--- src/rtl/blackjack_mem_pkg.sv ---
// rtl/blackjack_mem_pkg.sv - shared constants and types for the card memory arbiter
package blackjack_mem_pkg;

  localparam int ADDR_W = 4;
  localparam int DATA_W = 13;
  localparam int DEPTH  = 1 << ADDR_W;

  typedef logic [DATA_W-1:0] card_word_t;
  typedef logic [ADDR_W-1:0] addr_t;
  typedef logic              req_id_t;

  typedef enum logic {
    INIT = 1'b0,
    ARB  = 1'b1
  } arb_state_t;

endpackage

--- src/rtl/rr_arb2.sv ---
// rtl/rr_arb2.sv - two-input round-robin arbiter with registered priority pointer
module rr_arb2 (
  input  logic       clk,
  input  logic       rst_n,
  input  logic [1:0] valid,
  input  logic       advance,
  output logic [1:0] grant,
  output logic       ptr
);

  // Grant the lone requester, or the pointed-to one on contention; nothing when disabled.
  always_comb begin
    grant = 2'b00;
    if (advance) begin
      case (valid)
        2'b01:   grant = 2'b01;
        2'b10:   grant = 2'b10;
        2'b11:   grant = ptr ? 2'b10 : 2'b01;
        default: grant = 2'b00;
      endcase
    end
  end

  // After a grant to requester i, priority moves to the other requester.
  always_ff @(posedge clk or negedge rst_n) begin
    if (!rst_n) begin
      ptr <= 1'b0;
    end else if (grant[0]) begin
      ptr <= 1'b1;
    end else if (grant[1]) begin
      ptr <= 1'b0;
    end
  end

endmodule

--- src/rtl/hand_mem_arbiter.sv ---
// rtl/hand_mem_arbiter.sv - player/dealer card memory arbiter; HAND_MEM_INIT_EN enables post-reset clear sweep
module hand_mem_arbiter #(
  parameter int ADDR_W = blackjack_mem_pkg::ADDR_W,
  parameter int DATA_W = blackjack_mem_pkg::DATA_W
) (
  input  logic                clk,
  input  logic                rst_n,
  input  logic [1:0]          req_valid,
  input  logic [1:0]          req_write,
  input  logic [2*ADDR_W-1:0] req_addr,
  input  logic [2*DATA_W-1:0] req_wdata,
  output logic [1:0]          req_ready,
  output logic [1:0]          rsp_valid,
  output logic [DATA_W-1:0]   rsp_rdata,
  output logic                mem_enW,
  output logic [ADDR_W-1:0]   mem_addrW,
  output logic [DATA_W-1:0]   mem_dataW,
  output logic [ADDR_W-1:0]   mem_addrR,
  input  logic [DATA_W-1:0]   mem_dataR
);

  import blackjack_mem_pkg::*;

  logic [1:0]        grant;
  logic              prio_ptr;
  logic              arb_en;
  logic              sweep_wr;
  logic [ADDR_W-1:0] sweep_addr;
  req_id_t           win_id;
  logic              win_write;
  logic [ADDR_W-1:0] win_addr;
  logic [DATA_W-1:0] win_wdata;
  logic              xfer;
  logic              s1_valid;
  req_id_t           s1_id;
  logic              s2_valid;
  req_id_t           s2_id;

`ifdef HAND_MEM_INIT_EN
  arb_state_t        state_q;
  arb_state_t        state_d;
  logic [ADDR_W-1:0] sweep_cnt;
  logic              sweep_last;

  // State register; reset always restarts the clear sweep.
  always_ff @(posedge clk or negedge rst_n) begin
    if (!rst_n) begin
      state_q <= INIT;
    end else begin
      state_q <= state_d;
    end
  end

  // Leave INIT once the last address is on the write port.
  always_comb begin
    state_d = state_q;
    if (state_q == INIT && sweep_last) begin
      state_d = ARB;
    end
  end

  // Sweep counter walks every address once; sweep_last marks the final write in flight.
  always_ff @(posedge clk or negedge rst_n) begin
    if (!rst_n) begin
      sweep_cnt  <= '0;
      sweep_last <= 1'b0;
    end else if (state_q == INIT && !sweep_last) begin
      sweep_cnt  <= sweep_cnt + 1'b1;
      sweep_last <= (sweep_cnt == {ADDR_W{1'b1}});
    end
  end

  assign arb_en     = (state_q == ARB);
  assign sweep_wr   = (state_q == INIT) && !sweep_last;
  assign sweep_addr = sweep_cnt;
`else
  assign arb_en     = 1'b1;
  assign sweep_wr   = 1'b0;
  assign sweep_addr = '0;
`endif

  rr_arb2 u_arb (
    .clk     (clk),
    .rst_n   (rst_n),
    .valid   (req_valid),
    .advance (arb_en),
    .grant   (grant),
    .ptr     (prio_ptr)
  );

  assign req_ready = grant;
  assign xfer      = |grant;
  assign win_id    = (&req_valid) ? prio_ptr : req_valid[1];
  assign win_write = win_id ? req_write[1] : req_write[0];
  assign win_addr  = win_id ? req_addr[2*ADDR_W-1:ADDR_W] : req_addr[ADDR_W-1:0];
  assign win_wdata = win_id ? req_wdata[2*DATA_W-1:DATA_W] : req_wdata[DATA_W-1:0];

  // Register memory ports and the read tag pipeline from the winning request.
  always_ff @(posedge clk or negedge rst_n) begin
    if (!rst_n) begin
      mem_enW   <= 1'b0;
      mem_addrW <= '0;
      mem_dataW <= '0;
      mem_addrR <= '0;
      s1_valid  <= 1'b0;
      s1_id     <= 1'b0;
      s2_valid  <= 1'b0;
      s2_id     <= 1'b0;
    end else begin
      mem_enW <= 1'b0;
      if (sweep_wr) begin
        mem_enW   <= 1'b1;
        mem_addrW <= sweep_addr;
        mem_dataW <= '0;
      end else if (xfer && win_write) begin
        mem_enW   <= 1'b1;
        mem_addrW <= win_addr;
        mem_dataW <= win_wdata;
      end
      if (xfer && !win_write) begin
        mem_addrR <= win_addr;
      end
      s1_valid <= xfer && !win_write;
      s1_id    <= win_id;
      s2_valid <= s1_valid;
      s2_id    <= s1_id;
    end
  end

  assign rsp_valid = {s2_valid & s2_id, s2_valid & ~s2_id};
  assign rsp_rdata = s2_valid ? mem_dataR : '0;

endmodule

--- config.mk ---
export PLATFORM = asap7
export DESIGN_NAME = hand_mem_arbiter
export DESIGN_NICKNAME = d
export VERILOG_FILES = /design/src/rtl/blackjack_mem_pkg.sv /design/src/rtl/rr_arb2.sv /design/src/rtl/hand_mem_arbiter.sv
export SDC_FILE = /design/constraint.sdc
export NUM_CORES = 1
export LEC_CHECK = 0
export ABC_AREA = 0
export BUFFER_PORTS_ARGS = -buffer_cell BUFx3_ASAP7_75t_R
export CORE_MARGIN = 1.5
export CORE_UTILIZATION = 25
export CORNER = TC
export DETAILED_ROUTE_END_ITERATION = 10
export GPL_ROUTABILITY_DRIVEN = 0
export GPL_TIMING_DRIVEN = 0
export SYNTH_ARGS = -nofsm -noshare
export SYNTH_HDL_FRONTEND = slang
export SYNTH_HIERARCHICAL = 1
export SYNTH_MINIMUM_KEEP_SIZE = 0
export SYNTH_SLANG_ARGS = --single-unit
--- constraint.sdc ---
# times in ps, capacitances in fF
create_clock -name clk -period 570 [get_ports clk]
set_clock_uncertainty 5 [all_clocks]
set_input_delay 85.5 -clock clk [delete_from_list [all_inputs] [get_ports clk]]
set_output_delay 85.5 -clock clk [all_outputs]
set_load 1 [all_outputs]
==> summary.md, run 1 <==
| Metric | Value |
|---|---|
| Status | `finished, final reports clean` |
| WL final | `514 um` |
| DRC viols | `0` |
| Most used flip-flop cell after synthesis | `DFFASRHQNx1_ASAP7_75t_R` |
| Share of cells above drive strength 1 | `50.97%` |
| First-iteration detailed-routing DRC count | `7` |
| Crit path DAT | `222 ps` |
| Total number of vias | `1616` |
| Final HPWL DP | `440.8 um` |
| Non-filler instance count after layout | `323` |
| Fraction of power spent switching nets | `30.03%` |
| Flop and latch count out of synthesis | `27` |
| Worst hold slack across all endpoints | `26.90 ps` |
| Effective utilization at floorplan | `25.84%` |
| Maximum ir drop on the vdd rail | `1179 uV` |
| Total CTS buffers | `3` |
| Sort of element at the end of the critical path | `output pin` |
| Switching Power | `0.05046 mW` |
| Top cell type's share of synthesized area | `51.77%` |
| Post_cts resized | `0` |
| Number of sinks handled by clock tree synthesis | `27` |
| GRT overflow | `0` |
| Post-Synthesis Cell Area | `19.77 um^2` |
| Quantity of I/O buffers inserted on ports | `91` |
| DR pass1 iterations | `2` |
| Tmin final | `312.1 ps` |
| Worst setup path class | `flip-flop to output pin` |
| Hold violation total from the final report | `0` |
| Leak | `24.18 nW` |
| Synthesis warning total | `33` |
| Clock tree from TritonCTS | `built` |
| Core Util, Final | `40.66%` |
| Crit path launch type | `flip-flop` |
| Share of the yosys chip area belonging to registers | `51.77%` |
| Most instantiated cells after synthesis | `30 x INVx1_ASAP7_75t_R, 27 x DFFASRHQNx1_ASAP7_75t_R, 21 x AO22x1_ASAP7_75t_R` |
| Fillcell total | `442` |
| Routed wire per std cell | `1.591 um` |
| Number of different library cells in the post-synthesis netlist | `23` |
| Avg Cell Area, Syn | `0.1454 um^2` |
| Measured slew at the worst slew-check pin | `80.66 ps` |
| Area of the die | `141.4 um^2` |
| Clock Power Share | `13.8%` |
| Clk Tree Root Cell | `BUFx2_ASAP7_75t_R` |
| Number of H-tree levels | `1` |
| First-pass GRT wire length | `766 um` |
| Number of diodes | `0` |
| Final setup margin | `257.9 ps` |
| # Max-Cap Violations | `0` |
| Critical path required time | `480 ps` |
| Growth of design area from synthesis to finish | `57.38%` |
| Tot Pwr | `0.1681 mW` |
| Number of cells produced by synthesis | `136` |
| Io pins | `92` |
| Final Max Tran Viols | `0` |
| Post-CTS setup repair buffer count | `0` |
| Vertical die dimension | `11.89 um` |
| Synth top area cells | `DFFASRHQNx1_ASAP7_75t_R 52%, AO22x1_ASAP7_75t_R 14%, INVx1_ASAP7_75t_R 6.6%, AND2x2_ASAP7_75t_R 6.2%, AO21x1_ASAP7_75t_R 5.3%` |
| Maximum number of pins on one net before global-route repair | `28` |
| Clock-pin transition on the worst setup and hold timing paths | `43 ps` |
| Overall Global Routing Usage | `4.321%` |
| Largest area contributor in the netlist | `DFFASRHQNx1_ASAP7_75t_R` |
| Post-Place Setup Slack | `253.9 ps` |
| Routed wire length on M3 | `175 um` |
| Routed M4 length | `83 um` |
| Setup Total Neg Slack | `0 ps` |
| WL M2 | `197 um` |
| Tightest slew margin relative to the limit | `74.79%` |
| Final cell area excluding filler cells | `31.11 um^2` |
| Final-report setup violation count | `0` |
| Gate power share | `43.3%` |
| Dominant cell by count in the synthesized netlist | `INVx1_ASAP7_75t_R` |
| Remaining antenna violation count after routing | `0` |
| Inst Count DP | `319` |
| Die Width | `11.89 um` |
| Vias in the first global route | `1615` |
| Via/cell ratio | `5.003` |
| FFs w/ async S/R, synth | `100.0%` |
| Register Area | `10.24 um^2` |
| RSZ-0062 raised after global routing | `false` |
| Area occupied by multi-input gates | `7.480 um^2` |
| Ratio of final minimum period to clock period | `54.75%` |
| Worst-Skew Late Latency | `50 ps` |
| Cell-internal power | `0.1176 mW` |
| Type of the most critical hold path | `primary input to async pin` |
| Core Region | `76.52 um^2` |
| Area of placed instances | `30.82 um^2` |
| Highest metal layer used by the detailed router | `M5` |
| Power Dens Cells | `5401 nW/um^2` |
| Cts-stage hold buffer count | `0` |
| Sequential share of power | `42.9%` |
| Achievable clock frequency | `3204 MHz` |
| Row cnt | `32` |
| Buffer levels on the longest clock path | `2` |
| Critical Path Fanout Max | `10` |
| Layout Nets | `313` |
cells by family after synthesis:
logic type             synth area share [%]
other                                0.4425
DFF                                   51.77
buffers and inverters                 9.956
and+or+nand+nor                       11.14
AOI/OAI and AO/OA                     26.70
registers in the layout, indices dropped and copies added, names as in the netlist:
register / cells
mem_dataW: 13
mem_addrR: 4
mem_addrW: 4
mem_enW: 1
s1_id: 1
s1_valid: 1
s2_id: 1
s2_valid: 1
u_arb/ptr: 1
cells in the final DEF (no fill, tap or decap), types with 6 or more instances in the layout:
cell / instances
AND2x2_ASAP7_75t_R: 14
INVx1_ASAP7_75t_R: 30
AO21x2_ASAP7_75t_R: 10
DFFASRHQNx1_ASAP7_75t_R: 27
BUFx2_ASAP7_75t_R: 6
AO21x1_ASAP7_75t_R: 12
AO22x1_ASAP7_75t_R: 21
BUFx3_ASAP7_75t_R: 91
TIEHIx1_ASAP7_75t_R: 30
critical path, cell delays in order, from the launching register on:
cell and delay (ps):
DFFASRHQNx1_ASAP7_75t_R 71, INVx1_ASAP7_75t_R 24, BUFx2_ASAP7_75t_R 34, AND2x2_ASAP7_75t_R 25, BUFx3_ASAP7_75t_R 17
layout make-up:
type	instances	area share [%]
Buffer	4	1.406
Clock buffer	4	0.9372
Inverter	33	4.920
Multi-Input combinational cell	70	24.04
Sequential cell	27	32.90
Tap cell	64	5.998
Tie cell	30	4.217
Timing Repair Buffer	91	25.59
routing by layer:
layer | global-route usage [%] | vias up
M7 | 0 | -
M3 | 6.905 | 115
M2 | 9.475 | 805
M1 | - | 657
M5 | 2.727 | 0
M6 | 0 | 0
M4 | 2.532 | 39
power by group through the flow:
stage / registers [mW] / logic, mW / clock network [mW]
floorplan: 0.0736 / 0.0367 / 0
global placement: 0.0740 / 0.0738 / 0
detailed placement: 0.0741 / 0.0742 / 0
CTS: 0.0722 / 0.0745 / 0.0242
global route: 0.0727 / 0.0776 / 0.0254
finish: 0.0721 / 0.0728 / 0.0232
path summary, 6_finish.rpt:
path                                start            end  slack, ps  depth (start not counted)
worst max-delay path             s2_valid   rsp_valid[0]        258                          4
worst min-delay path                rst_n  mem_dataW[11]         27                          1
worst max register to register  u_arb/ptr  mem_dataW[10]        273                          6
worst min register to register      s1_id          s2_id         40                          1
max in group asynchronous           rst_n   mem_dataW[0]        506                          1
min in group clk                    s1_id          s2_id         40                          1
No activity file was read; power rests on OpenSTA's default activity.
==> run 2, diff against run 1 <==
Settings changed: ABC_AREA 0 to 1.
Clock period 570 ps to 310 ps, I/O delays scaled along.
==> summary.md, run 2 <==
| Metric | Value |
|---|---|
| Status | `finished, final reports clean` |
| # Max-Cap Violations | `0` |
| Leak | `27.75 nW` |
| Maximum number of pins on one net before global-route repair | `28` |
| Most common cell after layout, fill and taps aside | `BUFx3_ASAP7_75t_R` |
| Final Max Tran Viols | `0` |
| DRC viols | `0` |
| Dominant cell by count in the synthesized netlist | `NAND2x1_ASAP7_75t_R` |
| Final-report setup violation count | `0` |
| Critical path required time | `342 ps` |
| Remaining antenna violation count after routing | `0` |
| Buffer levels on the longest clock path | `2` |
| Effective utilization at floorplan | `26.12%` |
| Share of the yosys chip area belonging to registers | `38.03%` |
| Core Region | `103.0 um^2` |
| Clock tree from TritonCTS | `built` |
| Row cnt | `37` |
| WL M2 | `257 um` |
| Hold violation total from the final report | `0` |
| Final setup margin | `20.43 ps` |
| Largest area contributor in the netlist | `DFFASRHQNx1_ASAP7_75t_R` |
| Critical Path Fanout Max | `10` |
| Number of different library cells in the post-synthesis netlist | `13` |
| Post-Synthesis Cell Area | `26.92 um^2` |
| Number of cells produced by synthesis | `231` |
| Overall Global Routing Usage | `4.421%` |
| Tmin final | `289.6 ps` |
| Synthesis warning total | `33` |
| Most frequent cells in the layout | `93 x BUFx3_ASAP7_75t_R, 65 x NAND2x1_ASAP7_75t_R, 60 x INVx1_ASAP7_75t_R` |
| First-pass GRT wire length | `1.028 mm` |
| Inst Count DP | `425` |
| Layout Nets | `413` |
| Most instantiated cells after synthesis | `65 x NAND2x1_ASAP7_75t_R, 60 x INVx1_ASAP7_75t_R, 39 x OAI21x1_ASAP7_75t_R` |
| Crit path launch type | `flip-flop` |
| Io pins | `92` |
| Vias in the first global route | `2104` |
| FFs w/ async S/R, synth | `100.0%` |
| Register containing the most flip-flops in the final layout | `mem_dataW` |
| Achievable clock frequency | `3453 MHz` |
| Top Registers | `mem_dataW x13, mem_addrR x4, mem_addrW x4` |
| Fillcell total | `567` |
| Worst-Skew Late Latency | `52 ps` |
| Avg Cell Area, Syn | `0.1165 um^2` |
| Via/cell ratio | `4.792` |
| Clk Tree Root Cell | `BUFx2_ASAP7_75t_R` |
| Largest register FFs | `13` |
| Area of the die | `178.9 um^2` |
| First-iteration detailed-routing DRC count | `36` |
| Crit path DAT | `322 ps` |
| Worst setup path class | `flip-flop to flip-flop` |
| Ratio of final minimum period to clock period | `93.41%` |
| Type of the most critical hold path | `primary input to async pin` |
| Top cell type's share of synthesized area | `38.03%` |
| Routed wire length on M3 | `270 um` |
| DR pass1 iterations | `4` |
| Setup Total Neg Slack | `0 ps` |
| Die Width | `13.38 um` |
| Measured slew at the worst slew-check pin | `91.17 ps` |
| Most used flip-flop cell after synthesis | `DFFASRHQNx1_ASAP7_75t_R` |
| Number of sinks handled by clock tree synthesis | `27` |
| Flop and latch count out of synthesis | `27` |
| WL final | `641 um` |
| Number of H-tree levels | `1` |
| Post-Place Setup Slack | `-2.223 ps` |
| Quantity of I/O buffers inserted on ports | `91` |
| Routed wire per std cell | `1.480 um` |
| Total CTS buffers | `3` |
| Sort of element at the end of the critical path | `flip-flop` |
| Routed M4 length | `71 um` |
| Non-filler instance count after layout | `433` |
| Final HPWL DP | `543.6 um` |
| Growth of design area from synthesis to finish | `44.64%` |
| GRT overflow | `0` |
| RSZ-0062 raised after global routing | `false` |
| Number of diodes | `0` |
| Core Util, Final | `37.78%` |
| Share of cells above drive strength 1 | `31.75%` |
| Synth top area cells | `DFFASRHQNx1_ASAP7_75t_R 38%, NAND2x1_ASAP7_75t_R 21%, OAI21x1_ASAP7_75t_R 17%, INVx1_ASAP7_75t_R 9.8%, NOR2x1_ASAP7_75t_R 5.2%` |
| Power Dens Cells | `8812 nW/um^2` |
| Total number of vias | `2075` |
| Maximum ir drop on the vdd rail | `2477 uV` |
| Vertical die dimension | `13.38 um` |
| Clock-pin transition on the worst setup and hold timing paths | `47 ps` |
| Tightest slew margin relative to the limit | `71.51%` |
[run 2: layout make-up]
| cell class | count | area [um^2] | area share [%] |
|---|---|---|---|
| Buffer | 10 | 0.9185 | 2.360 |
| Clock buffer | 3 | 0.2187 | 0.5618 |
| Clock inverter | 1 | 0.08748 | 0.2247 |
| Inverter | 62 | 2.741 | 7.041 |
| Multi-Input combinational cell | 130 | 12.93 | 33.22 |
| Sequential cell | 27 | 10.24 | 26.29 |
| Tap cell | 74 | 2.158 | 5.543 |
| Tie cell | 31 | 1.356 | 3.483 |
| Timing Repair Buffer | 95 | 8.281 | 21.27 |
[run 2: layer usage]
layer	vias to the layer above	global-route usage, %	part of all wire [%]
M5	0	1.723	6.4
M6	0	0	0
M3	111	8.000	42
M2	1031	9.538	40
M4	44	2.539	11
M7	-	0	0
M1	889	-	-
[run 2: worst paths after layout]
kind | startpoint | end | slack (ps) | cells past startpoint
worst max-delay path | u_arb/ptr | mem_dataW[4] | 20 | 8
worst min-delay path | rst_n | mem_dataW[10] | 1 | 2
worst max register to register | u_arb/ptr | mem_dataW[4] | 20 | 8
worst min register to register | s1_id | s2_id | 39 | 1
max in group asynchronous | rst_n | mem_addrR[1] | 269 | 2
min in group clk | req_valid[1] | s1_id | 7 | 3
[run 2: critical path, cell delays in order, from the launching register on]
cell and delay, ps:
DFFASRHQNx1_ASAP7_75t_R 89, INVx2_ASAP7_75t_R 23, INVx1_ASAP7_75t_R 12, AOI21x1_ASAP7_75t_R 21, NAND2x1_ASAP7_75t_R 22, NAND2x2_ASAP7_75t_R 32, BUFx4f_ASAP7_75t_R 37, OAI21x1_ASAP7_75t_R 14
NAND2x1_ASAP7_75t_R 15
[run 2: logic make-up (layout without fill, tap and decap cells)]
logic type             Yosys count  count (layout)  synth area share, %
AOI/OAI and AO/OA               45              45                19.50
other                            2              31               0.3250
DFF                             27              27                38.03
and+or+nand+nor                 85              85                28.55
buffers and inverters           72             171                13.60
[run 2: power breakdown]
group / total (mW) / internal, mW / switching [mW]
combinational: 0.175 / 0.0791 / 0.0958
clock: 0.0445 / 0.0118 / 0.0327
sequential: 0.124 / 0.115 / 0.00816
total: 0.343 / 0.206 / 0.137
[run 2: per-stage QoR]
stage                     total power [mW]  hold slack, ps  area, um^2
after floorplan                     0.2335           20.34       28.18
after global placement              0.3028           41.93       38.30
after detailed placement            0.3041           42.09       38.30
after CTS                           0.3491           3.593       38.93
after global routing                0.3605           3.368       38.93
final                               0.3431           1.117       38.93
[run 2: timing repair]
action | 4_1_cts | 5_1_grt
resized for setup | 0 | 0
hold endpoints to repair | 28 | 0
hold buffers | 2 | 0
setup endpoints to repair | 10 | 0
setup buffers | 2 | 0
==> run 3, diff against run 2 <==
Settings changed: CORE_UTILIZATION 25 to 40, PLACE_DENSITY set to 0.69.
==> summary.md, run 3 (synthesized netlist as in run 2, its figures left out) <==
| Metric | Value |
|---|---|
| Status | `finished, final reports clean` |
| Achievable clock frequency | `3412 MHz` |
| GRT overflow | `0` |
| Share of cells above drive strength 1 | `31.94%` |
| Area of the die | `125.5 um^2` |
| Ratio of final minimum period to clock period | `94.54%` |
| R2r setup slk | `17 ps` |
| Io pins | `92` |
| # Max-Cap Violations | `0` |
| Vias in the first global route | `2047` |
| Final cell area excluding filler cells | `38.67 um^2` |
| Routed wire per std cell | `1.426 um` |
| Row cnt | `29` |
| Final HPWL DP | `498 um` |
| Worst-Skew Late Latency | `52 ps` |
| Measured slew at the worst slew-check pin | `86.05 ps` |
| Largest register FFs | `13` |
| Via/cell ratio | `4.981` |
| Total CTS buffers | `3` |
| Final-report setup violation count | `0` |
| DR pass1 iterations | `2` |
| Overall Global Routing Usage | `5.820%` |
| Crit path DAT | `323 ps` |
| Maximum ir drop on the vdd rail | `2249 uV` |
| Most common cell after layout, fill and taps aside | `BUFx3_ASAP7_75t_R` |
| Most frequent cells in the layout | `94 x BUFx3_ASAP7_75t_R, 65 x NAND2x1_ASAP7_75t_R, 60 x INVx1_ASAP7_75t_R` |
| WL M2 | `217 um` |
| Critical path required time | `340 ps` |
| Setup Total Neg Slack | `0 ps` |
| Die Width | `11.20 um` |
| Number of H-tree levels | `1` |
| DRC viols | `0` |
| Tightest slew margin relative to the limit | `73.11%` |
| Power Dens Cells | `9137 nW/um^2` |
| Maximum number of pins on one net before global-route repair | `28` |
| Number of diodes | `0` |
| Growth of design area from synthesis to finish | `43.66%` |
| First-pass GRT wire length | `934 um` |
| Buffer levels on the longest clock path | `2` |
| Sort of element at the end of the critical path | `flip-flop` |
| Layout Nets | `414` |
| Number of sinks handled by clock tree synthesis | `27` |
| Routed M4 length | `73 um` |
| WL final | `596 um` |
| Top Registers | `mem_dataW x13, mem_addrR x4, mem_addrW x4` |
| Clock-pin transition on the worst setup and hold timing paths | `47 ps` |
| First-iteration detailed-routing DRC count | `30` |
| Remaining antenna violation count after routing | `0` |
| RSZ-0062 raised after global routing | `false` |
| Effective utilization at floorplan | `42.16%` |
| Core Region | `63.85 um^2` |
| Quantity of I/O buffers inserted on ports | `91` |
| Clk Tree Root Cell | `BUFx2_ASAP7_75t_R` |
| Leak | `28.06 nW` |
| Clock tree from TritonCTS | `built` |
| Area of placed instances | `37.84 um^2` |
| Type of the most critical hold path | `primary input to async pin` |
| Routed wire length on M3 | `256 um` |
| Tmin final | `293.1 ps` |
| Critical Path Fanout Max | `10` |
| Vertical die dimension | `11.20 um` |
| Crit path launch type | `flip-flop` |
| Total number of vias | `2082` |
| Hold violation total from the final report | `0` |
| Register containing the most flip-flops in the final layout | `mem_dataW` |
| Worst setup path class | `flip-flop to flip-flop` |
| Final Max Tran Viols | `0` |
==> run 3: cell count changes in the layout (fill, tap and decap cells not counted), sizes merged <==
cell / before / now
BUF: 108 / 110
INV: 63 / 62
==> run 3: what timing repair did <==
item                                   CTS  global route
setup buffers                            0             3
gates resized for setup                  0             0
pin swaps                                1             1
hold buffers                             2             0
endpoints found under the hold margin   28             0
gates cloned                             0             0
setup endpoints to repair                8            13
==> run 3: layer usage <==
metal | vias to the layer above | global-route usage [%] | part of all wire, %
M1 | 891 | - | -
M2 | 1028 | 11.91 | 36
M6 | 0 | 0 | 0
M7 | - | 0 | 0
M4 | 46 | 2.711 | 12
M3 | 117 | 10.71 | 43
M5 | 0 | 3.367 | 8.2
==> run 3: final timing paths <==
kind,start,end,cells past startpoint
max,u_arb/ptr,mem_dataW[4],7
min,rst_n,mem_dataW[8],2
max reg2reg,u_arb/ptr,mem_dataW[4],7
min reg2reg,s1_valid,s2_valid,1
max in group asynchronous,rst_n,mem_dataW[3],2
min in group clk,req_valid[1],s1_id,3
==> run 3: final cells by class <==
type	instances	area, um^2
multi-input cells	130	12.93
plain buffers	10	0.9185
inverters	62	2.741
well taps	58	1.691
repair buffers	96	8.369
tie cells	31	1.356
clock buffers	4	0.4228
fillers	398	25.18
flip-flops and latches	27	10.24
==> run 3: metrics by stage <==
step	worst slack [ps]	std cells	utilization (%)	total power [mW]	hold slack, ps
floorplan	30.91	260	-	0.2335	20.34
global placement	6.539	409	59.26	0.3016	42.25
detailed placement	6.516	409	59.26	0.3025	42.81
CTS	0.2548	415	60.15	0.3564	3.111
global route	1.215	418	60.56	0.3699	1.099
finish	16.92	418	60.56	0.3533	2.888
==> run 3: critical path: stages (launching register included) <==
cell	delay, ps
DFFASRHQNx1_ASAP7_75t_R	88
INVx2_ASAP7_75t_R	20
OAI21x1_ASAP7_75t_R	39
NAND2x2_ASAP7_75t_R	21
NAND2x2_ASAP7_75t_R	32
BUFx4f_ASAP7_75t_R	37
OAI21x1_ASAP7_75t_R	14
NAND2x1_ASAP7_75t_R	15
==> run 3: power by group <==
group | total (mW) | internal, mW | switching, mW
logic | 0.175 | 0.0796 | 0.0955
registers | 0.124 | 0.115 | 0.00816
clock network | 0.0546 | 0.0236 | 0.0310
total | 0.353 | 0.219 | 0.135
